===== src/rtl/coin_lane_array.sv =====
`default_nettype none
// ============================================================================
//  Module      : coin_lane_array
//  Description : Per-lane falling-coin spawner/renderer with collect/miss
//                detection and a saturating score counter.
//  Revision    : 1.0 - initial release
// ============================================================================
module coin_lane_array #(
  parameter int N_LANES      = 3,
  parameter int LANE_X0      = 80,
  parameter int LANE_W       = 160,
  parameter int COIN_SIZE    = 32,
  parameter int Y_HIT        = 400,
  parameter int Y_END        = 480,
  parameter int STEP         = 4,
  parameter int FLASH_FRAMES = 8,
  parameter int SCORE_W      = 16,
  localparam int LW          = $clog2(N_LANES)
) (
  input  logic               i_clk,
  input  logic               i_rst_n,
  input  logic [15:0]        i_x,
  input  logic [15:0]        i_y,
  input  logic               i_v_sync,
  input  logic               i_pause,
  input  logic               i_spawn_valid,
  input  logic [LW-1:0]      i_spawn_lane,
  output logic               o_spawn_ready,
  input  logic [LW-1:0]      i_player_lane,
  output logic [7:0]         o_red,
  output logic [7:0]         o_green,
  output logic [7:0]         o_blue,
  output logic               o_sprite_hit,
  output logic [N_LANES-1:0] o_in_position,
  output logic               o_collect,
  output logic [LW-1:0]      o_collect_lane,
  output logic               o_miss,
  output logic [SCORE_W-1:0] o_score
);

  // Flash counter needs bit 1 for the blink decode, so never narrower than 2.
  localparam int FW = ($clog2(FLASH_FRAMES) < 2) ? 2 : $clog2(FLASH_FRAMES);

  typedef enum logic [1:0] {
    S_IDLE  = 2'd0,
    S_FALL  = 2'd1,
    S_FLASH = 2'd2
  } lane_state_e;

  lane_state_e       state_q [N_LANES];
  lane_state_e       state_d [N_LANES];
  logic [15:0]       y_q     [N_LANES];
  logic [15:0]       y_d     [N_LANES];
  logic [FW-1:0]     flash_q [N_LANES];
  logic [FW-1:0]     flash_d [N_LANES];

  logic              vs_q;
  logic              tick;
  logic              adv;
  logic              collect_q, collect_d;
  logic [LW-1:0]     collect_lane_q, collect_lane_d;
  logic              miss_q, miss_d;
  logic [SCORE_W-1:0] score_q, score_d;
  logic [7:0]        red_q, red_d, green_q, green_d, blue_q, blue_d;
  logic              hit_q, hit_d;
  logic [16:0]       y_next;
  logic              vis;
  logic              in_box;
  logic [16:0]       box_x0;

  assign tick = i_v_sync & ~vs_q;
  assign adv  = tick & ~i_pause;

  // Collectable flag per lane decoded straight from registered state.
  for (genvar k = 0; k < N_LANES; k++) begin : g_pos
    assign o_in_position[k] = (state_q[k] == S_FALL) && (y_q[k] >= 16'(Y_HIT));
  end

  // Spawn ready: lane index must exist and that lane must be idle.
  always_comb begin
    o_spawn_ready = 1'b0;
    for (int k = 0; k < N_LANES; k++) begin
      if (i_spawn_lane == LW'(k) && state_q[k] == S_IDLE) o_spawn_ready = 1'b1;
    end
  end

  // Per-lane next state: frame motion, collect, miss, flash countdown, spawn.
  always_comb begin
    collect_d      = 1'b0;
    collect_lane_d = collect_lane_q;
    miss_d         = 1'b0;
    score_d        = score_q;
    y_next         = 17'd0;
    for (int k = 0; k < N_LANES; k++) begin
      state_d[k] = state_q[k];
      y_d[k]     = y_q[k];
      flash_d[k] = flash_q[k];
      case (state_q[k])
        S_FALL: begin
          if (adv) begin
            if (o_in_position[k] && i_player_lane == LW'(k)) begin
              state_d[k]     = S_FLASH;
              flash_d[k]     = FW'(FLASH_FRAMES - 1);
              collect_d      = 1'b1;
              collect_lane_d = LW'(k);
              if (score_q != {SCORE_W{1'b1}}) score_d = score_q + SCORE_W'(1);
            end else begin
              y_next = {1'b0, y_q[k]} + 17'(STEP);
              y_d[k] = y_next[15:0];
              if (y_next >= 17'(Y_END)) begin
                state_d[k] = S_IDLE;
                miss_d     = 1'b1;
              end
            end
          end
        end
        S_FLASH: begin
          if (adv) begin
            if (flash_q[k] == '0) state_d[k] = S_IDLE;
            else                  flash_d[k] = flash_q[k] - FW'(1);
          end
        end
        default: begin
          // Idle lanes only change through a spawn; a tick has no effect.
          if (i_spawn_valid && i_spawn_lane == LW'(k)) begin
            state_d[k] = S_FALL;
            y_d[k]     = 16'd0;
          end
        end
      endcase
    end
  end

  // Pixel decode; loop runs high-to-low so the lowest lane index wins overlaps.
  always_comb begin
    red_d   = 8'h00;
    green_d = 8'h00;
    blue_d  = 8'h00;
    hit_d   = 1'b0;
    vis     = 1'b0;
    in_box  = 1'b0;
    box_x0  = 17'd0;
    for (int k = N_LANES - 1; k >= 0; k--) begin
      box_x0 = 17'(LANE_X0 + k * LANE_W + (LANE_W - COIN_SIZE) / 2);
      vis    = (state_q[k] == S_FALL) || (state_q[k] == S_FLASH && flash_q[k][1]);
      in_box = ({1'b0, i_x} >= box_x0) &&
               ({1'b0, i_x} <  box_x0 + 17'(COIN_SIZE)) &&
               ({1'b0, i_y} >= {1'b0, y_q[k]}) &&
               ({1'b0, i_y} <  {1'b0, y_q[k]} + 17'(COIN_SIZE));
      if (vis && in_box) begin
        hit_d = 1'b1;
        if (state_q[k] == S_FALL) begin
          red_d = 8'hFF; green_d = 8'hD7; blue_d = 8'h00;
        end else begin
          red_d = 8'hFF; green_d = 8'hFF; blue_d = 8'hFF;
        end
      end
    end
  end

  // State, pulse, score and pixel registers.
  always_ff @(posedge i_clk or negedge i_rst_n) begin
    if (!i_rst_n) begin
      for (int k = 0; k < N_LANES; k++) begin
        state_q[k] <= S_IDLE;
        y_q[k]     <= 16'd0;
        flash_q[k] <= '0;
      end
      vs_q           <= 1'b0;
      collect_q      <= 1'b0;
      collect_lane_q <= '0;
      miss_q         <= 1'b0;
      score_q        <= '0;
      red_q          <= 8'h00;
      green_q        <= 8'h00;
      blue_q         <= 8'h00;
      hit_q          <= 1'b0;
    end else begin
      for (int k = 0; k < N_LANES; k++) begin
        state_q[k] <= state_d[k];
        y_q[k]     <= y_d[k];
        flash_q[k] <= flash_d[k];
      end
      vs_q           <= i_v_sync;
      collect_q      <= collect_d;
      collect_lane_q <= collect_lane_d;
      miss_q         <= miss_d;
      score_q        <= score_d;
      red_q          <= red_d;
      green_q        <= green_d;
      blue_q         <= blue_d;
      hit_q          <= hit_d;
    end
  end

  assign o_collect      = collect_q;
  assign o_collect_lane = collect_lane_q;
  assign o_miss         = miss_q;
  assign o_score        = score_q;
  assign o_red          = red_q;
  assign o_green        = green_q;
  assign o_blue         = blue_q;
  assign o_sprite_hit   = hit_q;

endmodule
`default_nettype wire


===== config.mk =====
export PLATFORM = asap7
export DESIGN_NAME = coin_lane_array
export DESIGN_NICKNAME = d
export VERILOG_FILES = /design/src/rtl/coin_lane_array.sv
export SDC_FILE = /design/constraint.sdc
export NUM_CORES = 1
export LEC_CHECK = 0
export ABC_AREA = 1
export BUFFER_PORTS_ARGS = -buffer_cell BUFx3_ASAP7_75t_R
export CORE_ASPECT_RATIO = 1.25
export CORE_MARGIN = 1.5
export CORE_UTILIZATION = 25
export CORNER = TC
export DETAILED_ROUTE_END_ITERATION = 10
export GPL_TIMING_DRIVEN = 0
export PLACE_DENSITY_LB_ADDON = 0.3
export SYNTH_ARGS = -nofsm -noshare
export SYNTH_HDL_FRONTEND = slang
export SYNTH_SLANG_ARGS = --single-unit

===== constraint.sdc =====
# times in ps, capacitances in fF
create_clock -name i_clk -period 570 [get_ports i_clk]
set_input_delay 28.5 -clock i_clk [delete_from_list [all_inputs] [get_ports i_clk]]
set_output_delay 28.5 -clock i_clk [all_outputs]
set_load 2 [all_outputs]

Word-level counts from Yosys, hierarchy flattened
Index checks and enable logic that the tools add are counted.
Widths: inputs -> output; s select.
{"block": "word_totals", "ff_bits": 109, "memories": 0, "latchBits": 0, "mem_bits_ro": 0, "ram_bits": 0}
{"block": "op_classes", "mul": 0, "reduce_logical": 56, "shift": 0, "bitwise_logic": 7, "magnitude_cmp": 18, "add_sub_neg": 10, "n_eq_ne": 32, "n_div": 0, "muxes": 111}
{"cell": "$mux 16", "count": 21}
{"cell": "$mux 8", "count": 12}
{"cell": "$pmux 16 s2", "count": 3}
{"cell": "$ge 16x9->1 const B", "count": 5}
{"cell": "$mux 2", "count": 27}
{"cell": "$add 16x3->17 const B", "count": 3}
{"cell": "$add 16x6->17 const B", "count": 3}
{"cell": "$ge 17x9->1 const B", "count": 3}
{"cell": "$lt 16x17->1", "count": 3}
{"cell": "$ge 16x16->1", "count": 3}
{"cell": "$mux 3", "count": 12}
{"cell": "$lt 16x9->1 const B", "count": 2}
{"cell": "$ne 2x2->1 const B", "count": 16}
{"cell": "$reduce_and 5->1", "count": 6}
{"cell": "$logic_and 1x1->1", "count": 27}
{"cell": "$mux 1", "count": 27}
{"cell": "$mux 6", "count": 3}
{"cell": "$pmux 3 s2", "count": 3}
{"cell": "$add 16x1->16 const B", "count": 1}
{"cell": "$ge 16x8->1 const B", "count": 1}
{"cell": "$lt 16x8->1 const B", "count": 1}
{"cell": "$ne 16x16->1 const B", "count": 1}
{"cell": "$pmux 2 s2", "count": 3}
{"cell": "$reduce_and 4->1", "count": 3}
{"cell": "13 further kinds", "count": 45}

Longest topological paths before layout
Gate-level depths: netlist of the first run.
{"block": "depth", "ltp_word": 14, "ltp_mapped": 15, "mapped_depth_nobuf": 14}

Least setup slack after synthesis of the first run
OpenSTA, ideal clock, no wires.
{"block": "synth_timing", "path_kind": "flip-flop to flip-flop", "startpoint": "register y_q[39] in the netlist's numbering", "endpoint": "register state_q[4] in the netlist's numbering", "arrival_ps": 338.7, "setup_ps": 28.4, "required_ps": 541.6, "path_stages_with_launch": 12, "path_slack_ps": 202.9, "path_cell_list": "DFFASRHQNx1 > NOR3x1 > NAND2x1 > NOR2x1 > XOR2x2 > INVx1 > OR2x2 > AO21x2 > NOR2x2 > AND3x1 > NOR2x1 > OAI21x1"}
{"block": "synth_via", "elab_chain_cells": 6, "elab_cells_between_ends": 10}
{"element": "from (decl)", "line_no": "52", "source": "logic [15:0] y_q [N_LANES];"}
{"element": "from (signal, indexed assignment)", "line_no": "181", "source": "y_q[k] <= y_d[k];"}
{"element": "parallel branches: the longest is 6 deep, another holds $add 16x3->17"}
{"element": "to (signal, indexed assignment)", "line_no": "180", "source": "state_q[k] <= state_d[k];"}
{"element": "to (decl)", "line_no": "50", "source": "lane_state_e state_q [N_LANES];"}
Several ways; the timed one is not identified. The select of a mux whose other input is x is not followed.
A chain may end at the register's enable or synchronous reset.

Worst setup path in the final report of the first run
{"block": "layout_timing", "startpoint": "register y_q[39] in the netlist's numbering", "endpoint": "register score_q[0] (netlist: o_score[0])"}
{"block": "layout_via", "elab_chain_cells": 14}
{"element": "$ge 16x9->1 *", "line_no": "76", "source": "assign o_in_position[k] = (state_q[k] == S_FALL) && (y_q[k] >= 16'(Y_HIT));"}
{"element": "$logic_and 1x1->1 *", "line_no": "76"}
{"element": "$logic_and 1x1->1 *", "line_no": "101", "source": "if (o_in_position[k] && i_player_lane == LW'(k)) begin"}
{"element": "$mux 16 *", "line_no": "101"}
{"element": "$mux 16 *", "line_no": "100", "source": "if (adv) begin"}
{"element": "$mux 16 *", "line_no": "98", "source": "case (state_q[k])"}
{"element": "$mux 16", "line_no": "106", "source": "if (score_q != {SCORE_W{1'b1}}) score_d = score_q + SCORE_W'(1);"}
{"element": "$mux 16", "line_no": "101"}
{"element": "$mux 16", "line_no": "100"}
{"element": "$mux 16 *", "line_no": "98"}
{"element": "$mux 16", "line_no": "106"}
{"element": "$mux 16", "line_no": "101"}
{"element": "$mux 16", "line_no": "100"}
{"element": "$mux 16 *", "line_no": "98"}
{"element": "via score_d[0]", "line_no": "63", "source": "logic [SCORE_W-1:0] score_q, score_d;"}
{"element": "to (signal assigned)", "line_no": "188", "source": "score_q <= score_d;"}
{"element": "to (decl)", "line_no": "63"}
Mark *: on every way through the listed nets, which the timed path passes. The rest lies on a longest branch.

==> metrics.md, run 1 <==
| Metric | Value |
|---|---|
| Residual DRC | 0 |
| Leakage power | 121 nW |
| Syn_area_per_cell | 0.117 um^2 |
| Top delay family on crit path | simple AND/OR/NAND/NOR gates |
| Cell Rows | 91 |
| Via count | 9,162 |
| DR iter-0 viols | 127 |
| Seq/Total Area, Yosys | 0.246 |
| Setup tns final | 0 ps |
| PostCTS Resize Cnt | 0 |
| Worst reg2reg path depth | 10 |
| Number of global-route vias before repair | 8,344 |
| First-pass GRT wire length | 4610 um |
| WP depth | 10 |
| Drt total wl | 3040 um |
| Fmax | 2400 MHz |
| Clk sinks | 80 |
| CP dominant cell by count | NAND2x1 |
| Design Power | 0.000627 W |
| Routed len/inst | 2.15 um |
| Clk pwr share | 0.228 |
| Yosys top cell area share | 0.246 |
| Nets | 1,265 |
| CTS Buf Count | 9 |
| Hpwl dp | 2460 um |
| Logic pwr share | 0.469 |
| Worst IR drop on VDD | 0.00210 V |
| Largest net degree at the start of global routing | 81 |
| Crit Path Class | register to register |
| Die height | 27.8 um |
| Clock Latency Late Sink | 59 ps |
| Vias/cell | 6.49 |
| CTS tree | done |
| DRT Pass-1 Iters | 4 |
| Die Area | 637 um^2 |
| Boundary Pins | 90 |
| Final Util | 0.293 |
| Antenna cell count | 0 |
| Placer Congestion | 0.551 |
| Worst EP arrival | 458 ps |
| H-tree depth | 3 |
| PwrDens | 4400 nW/um^2 |
| Hold Vio Cnt, Final | 0 |
| Top cells by area, synth | DFFASRHQNx1 (25%), NAND2x1 (7.7%), AOI21x1 (7.4%) |
| Port buffer count | 75 |
| Final worst path period share | 0.731 |
| Place WS | 152 ps |
| Gr ovfl total | 0 |
| Placeable Area | 487 um^2 |
| Final setup viols | 0 |
| Slew Viols, Final | 0 |
| Post-synthesis cell count | 1,051 |
| Clock buffer depth | 2 |
| Sequential power share | 0.303 |
| Die X | 22.9 um |
| Internal | 0.000345 W |
| Root buffer cell | BUFx8 |
| Buffers plus inverters on the worst setup path | 2 |
| Final worst setup slack | 153 ps |
| Max stage delay on crit path | 98 ps |
| Max_cap viols | 0 |
| CP max FO | 10 |
| Crit-path cells | NOR2x1, NAND2x1, INVx1, OAI21x1, NOR2x2, NAND2x1, AND2x2, AOI21x1, BUFx6f, XOR2x2 |
| Share of cells above drive strength 1 | 0.287 |
| Switching Share | 0.449 |
| Slew @ Worst Pin | 106 ps |
| P&R area growth vs syn | 15.4% |
| Switching pwr | 0.000281 W |
| Fill count | 2,329 |
| Worst clock skew | 4.33 ps |
| RSZ-0062 raised after global routing | no |
| Yosys reg bits | 80 |
| Post-route ant nets | 0 |
| Initial cell density of the core | 0.253 |
| Synth cell types | 42 |
| Critical Path RT | 612 ps |
| Run status | finished clean |
| Post-Syn Area | 123 um^2 |
| Hold Crit Class | primary input to asynchronous set/reset pin |
| Crit end category | register |
| Reg clk slew, reported paths | 19 ps |
| Final min period | 417 ps |
| Total track usage | 0.0576 |
| Worst-case headroom to the max-slew limit | 0.668 |
| Syn. warnings | 1 |
| Worst setup SP type | register |
| Slowest cell on the critical path | DFFASRHQNx1 |
| Asr flop ratio synth | 1.00 |
| Top FF cell, synth | DFFASRHQNx1 |
| Yosys top cell by area | DFFASRHQNx1 |
-- state kept, by name, summed over array words and instances, names as in the netlist, 2 cells and up --
register and cells:
o_score 16, y_q 42, o_green 2, state_q 6, flash_q 9, o_collect_lane 2
-- cell type report --
cell class,instances,area [um^2],area share
Sequential cell,80,30.3,0.213
Tie cell,80,3.50,0.0246
Tap cell,182,5.31,0.0373
Multi-Input combinational cell,729,79.6,0.559
Timing Repair Buffer,83,7.87,0.0553
Clock buffer,10,1.78,0.0125
Buffer,63,5.31,0.0373
Inverter,178,8.12,0.0570
Clock inverter,6,0.627,0.00440
-- path summary, 6_finish.rpt --
check                                       start                     end  slack (ps)
setup reg to reg              y_q[39]$_DFFE_PN0P_    o_score[0]$_DFF_PN0_         153
min in group i_clk                       i_v_sync          vs_q$_DFF_PN0_          22
hold / removal                            i_rst_n     y_q[35]$_DFFE_PN0P_          15
hold reg to reg            flash_q[5]$_DFFE_PN0P_  flash_q[5]$_DFFE_PN0P_          55
max in group asynchronous                 i_rst_n   o_score[10]$_DFF_PN0_         473
setup / recovery              y_q[39]$_DFFE_PN0P_    o_score[0]$_DFF_PN0_         153
-- worst reg2reg max path, stage delays in order, from the launching register on --
cell,delay [ps]
DFFASRHQNx1,98
NOR2x1,42
NAND2x1,23
INVx1,13
OAI21x1,24
NOR2x2,26
NAND2x1,41
AND2x2,42
AOI21x1,26
BUFx6f,32
XOR2x2,35
-- metrics by stage --
stage / instances / hold WS, ps / instance area, um^2
after global routing: 1411 / 13.9 / 142
after detailed placement: 1387 / 33.7 / 139
after global placement: 1387 / 33.6 / 139
after floorplan: 1130 / 7.34 / 127
after CTS: 1406 / 16.7 / 141
final: 1411 / 15.2 / 142
-- per-layer routing --
metal	wire [um]	share of wire	global-route usage	vias to the layer above
M7	0	0	0	-
M6	0	0	0	0
M5	58	0.019	0.0153	0
M4	165	0.054	0.0112	35
M3	1580	0.52	0.125	315
M2	1230	0.41	0.127	5163
M1	-	-	-	3649
-- layout by cell type (no fill, tap or decap), drive strengths merged --
cell / count
INV: 184
OR3: 18
NOR3: 20
AND2: 45
AO21: 50
BUF: 156
MAJ: 8
AND5: 3
NAND2: 122
OAI22: 13
TIEHI: 80
OA22: 1
AOI22: 8
AO32: 11
OR2: 8
OA211: 3
XOR2: 45
AND3: 33
NAND3: 16
OA21: 31
OR5: 2
DFFASRHQN: 80
XNOR2: 4
AOI221: 1
AOI211: 1
AO22: 11
OAI21: 66
AOI21: 78
NOR2: 119
OR4: 4
AND4: 8
-- cell families (layout without fill, tap and decap cells) --
group	after synthesis	count (layout)	synth area share
xor+xnor	49	49	0.0637
simple gates	398	398	0.322
flops	80	80	0.246
other cells	1	80	0.000354
buf+inv	241	340	0.109
compound gates	274	274	0.251
fa+ha+maj	8	8	0.00851
-- timing repair --
item | CTS | global route
hold buffers | 3 | 3
setup buffers | 0 | 0
endpoints found under the hold margin | 1 | 12
-- Yosys cell counts, types with 18 or more instances --
library cell and instances:
INVx1 164, NAND2x1 109, NOR2x1 103, DFFASRHQNx1 80, AOI21x1 78, OAI21x1 66
AO21x1 49, BUFx2 46, AND2x2 45, XOR2x2 45, AND3x1 31, OA21x2 31
NOR3x1 20, OR3x1 18
-- power by group through the flow --
stage	registers [W]	logic [W]	clock network, W
floorplan	0.000190	0.000246	0
global placement	0.000193	0.000291	0
detailed placement	0.000194	0.000292	0
CTS	0.000191	0.000293	0.000146
global route	0.000193	0.000310	0.000153
finish	0.000190	0.000294	0.000143
No activity file was read; power rests on OpenSTA's default activity.
==> inputs of run 2 (changes only) <==
==> constraint.sdc (replaced) <==
# times in ps, capacitances in fF
create_clock -name i_clk -period 350 [get_ports i_clk]
set_input_delay 17.5 -clock i_clk [delete_from_list [all_inputs] [get_ports i_clk]]
set_output_delay 17.5 -clock i_clk [all_outputs]
set_load 2 [all_outputs]
==> run 2 against run 1 <==
Via count is 6.4% higher. Combinational power is 90% higher. Global-route usage increased by 0.24 points. Critical endpoint is now o_green[5]$_DFF_PN0_. The run now ends with negative setup slack unresolved. Critical path depth rose by 4. Hold slack worse by 11 ps. Sequential power is 58% higher. Cell count rose by 7.3%. Clock power grew 67%. Largest power group unchanged. Critical path type unchanged.
==> metrics.md, run 2 (same netlist as run 1, synthesis figures left out) <==
| Metric | Value |
|---|---|
| Slew Viols, Final | 0 (unchanged) |
| Clock buffer depth | 2 (unchanged) |
| Dpl cell area | 139 um^2 (+0.18%) |
| Top delay family on crit path | simple AND/OR/NAND/NOR gates |
| Worst EP arrival | 395 ps (-63 ps) |
| Routed M3 length | 1650 um (+4.4%) |
| Nets | 1,368 (+8.1%) |
| Drt total wl | 3190 um (+5.1%) |
| Post-route cell area | 154 um^2 (+8.2%) |
| Largest net degree at the start of global routing | 81 (unchanged) |
| Cell Rows | 91 (unchanged) |
| Reg clk slew, reported paths | 21 ps (+2 ps) |
| CTS tree | done |
| Worst clock skew | 4.81 ps (+0.478 ps) |
| Run status | complete, but fails checks |
| Root buffer cell | BUFx8 |
| Share of cells above drive strength 1 | 0.365 (+0.0776) |
| Routed wl M4 | 225 um (+36%) |
| Post-route ant nets | 0 (unchanged) |
| Final Util | 0.317 (+0.0240) |
| Number of global-route vias before repair | 8,788 (+5.3%) |
| Final min period | 357 ps (-59.8 ps) |
| Initial cell density of the core | 0.253 (unchanged) |
| Fill count | 2,339 (+0.43%) |
| Fin cells | 1,514 (+7.3%) |
| Vias/cell | 6.44 (-0.81%) |
| Placeable Area | 487 um^2 (unchanged) |
| Highest-count cells in the layout ignoring fill and taps | BUFx3 (177), INVx1 (151), NAND2x1 (100) |
| Failing checks | negative setup slack |
| First-pass GRT wire length | 4800 um (+4.2%) |
| Port buffer count | 75 (unchanged) |
| Final worst path period share | 1.02 (+0.289) |
| CP dominant cell by count | NOR2x1 |
| Worst setup SP type | register |
| Max stage delay on crit path | 80 ps (-18 ps) |
| Max_cap viols | 0 (unchanged) |
| Leading cell type in the layout, fill and taps excluded | BUFx3 |
| Routed len/inst | 2.11 um (-2.0%) |
| Worst IR drop on VDD | 0.00313 V (+49%) |
| Top reg by flops | y_q |
| Slowest cell on the critical path | DFFASRHQNx1 |
| Buffers plus inverters on the worst setup path | 2 (unchanged) |
| Top Layer Used | M5 |
| DRT Pass-1 Iters | 3 (-1) |
| Clk sinks | 80 (unchanged) |
| Via count | 9,751 (+6.4%) |
| Gr ovfl total | 0 (unchanged) |
| RSZ-0062 raised after global routing | yes |
| Hold WS | 4.36 ps (-10.9 ps) |
| Die height | 27.8 um (unchanged) |
| Die X | 22.9 um (unchanged) |
| DP Cell Count | 1,387 (unchanged) |
| DR iter-0 viols | 116 (-8.7%) |
| Crit end category | register |
| CP max FO | 4 (-6) |
| Worst-case headroom to the max-slew limit | 0.160 (-0.507) |
| P&R area growth vs syn | 24.9% |
| Place WS | -54.7 ps (-207 ps) |
| Fmax | 2800 MHz (+17%) |
| Antenna cell count | 0 (unchanged) |
| PwrDens | 7130 nW/um^2 (+62%) |
| Critical Path RT | 388 ps (-223 ps) |
| Die Area | 637 um^2 (unchanged) |
| Final setup viols | 5 (+5) |
| Slew @ Worst Pin | 269 ps (+162 ps) |
| Clock Latency Late Sink | 59 ps (about the same) |
| Boundary Pins | 90 (unchanged) |
| Residual DRC | 0 (unchanged) |
| Hpwl dp | 2460 um (about the same) |
| R2r setup slk | -7 ps (-160 ps) |
| Crit Path Class | register to register |
| H-tree depth | 3 (unchanged) |
| Leakage power | 147 nW (+21%) |
| Placer Congestion | 0.551 (about the same) |
| Number of flip-flops in the largest register | 42 (unchanged) |
| Hold Crit Class | primary input to asynchronous set/reset pin |
| Hold Vio Cnt, Final | 0 (unchanged) |
| CTS Buf Count | 9 (unchanged) |
| Total track usage | 0.0600 (+0.00238) |
| Final worst setup slack | -6.95 ps (-160 ps) |
| Crit-path cells | NOR2x2, NAND2x2, BUFx6f, INVx1, NOR2x1, AND2x2, NOR2x1, NAND2x1, NOR2x1, NAND3x1, OAI21x1, NOR3x1, NOR2x1, OAI21x1 |
| M2 WL | 1260 um (+2.1%) |
==> run 2: changes by cell type in the layout (fill, tap and decap cells not counted), sizes merged <==
cell and delta:
CKINVDC +2, BUF +103, INV -2
==> run 2: repair_timing <==
| action | 4_1_cts | 5_1_grt |
|---|---|---|
| hold buffers | 3 | 0 |
| gates cloned | 1 | 1 |
| setup buffers | 73 | 34 |
| endpoints found under the hold margin | 1 | 0 |
| setup endpoints to repair | 57 | 46 |
| pin swaps | 40 | 30 |
| gates resized for setup | 42 | 24 |
==> run 2: layout make-up <==
type,instances,area [um^2],share of cell area
plain buffers,62,5.90,0.0383
clock buffers,10,1.78,0.0115
clock inverters,6,1.12,0.00728
inverters,178,8.51,0.0552
multi-input cells,729,80.7,0.524
flip-flops and latches,80,30.3,0.197
well taps,182,5.31,0.0344
tie cells,80,3.50,0.0227
repair buffers,187,16.9,0.110
==> run 2: path summary, 6_finish.rpt <==
kind / from / to / cells after the start
hold reg to reg: flash_q[5]$_DFFE_PN0P_ / flash_q[5]$_DFFE_PN0P_ / 1
setup reg to reg: y_q[23]$_DFFE_PN0P_ / o_green[5]$_DFF_PN0_ / 14
max in group asynchronous: i_rst_n / flash_q[0]$_DFFE_PN0P_ / 1
setup / recovery: y_q[23]$_DFFE_PN0P_ / o_green[5]$_DFF_PN0_ / 14
min in group i_clk: i_v_sync / vs_q$_DFF_PN0_ / 4
hold / removal: i_rst_n / y_q[35]$_DFFE_PN0P_ / 1
==> run 2: power by group <==
part           switching [W]  leakage [nW]  total (W)  internal (W)
logic               0.000314           131   0.000559      0.000245
clock network       0.000126          3.36   0.000239      0.000112
registers          0.0000431          12.7   0.000301      0.000258
==> run 2: layer usage <==
layer  track usage  up-vias
M1               -     3854
M2           0.132     5447
M3           0.129      414
M4          0.0151       36
M5          0.0132        0
M6               0        0
M7               0        -
==> run 2: metrics by stage <==
step / power [W] / TNS (ps)
5_1_grt: 0.00115 / -176
3_5_place_dp: 0.000793 / -1432
2_1_floorplan: 0.000709 / -48.1
6_report: 0.00110 / -22.8
3_3_place_gp: 0.000790 / -1482
4_1_cts: 0.00107 / -45.7
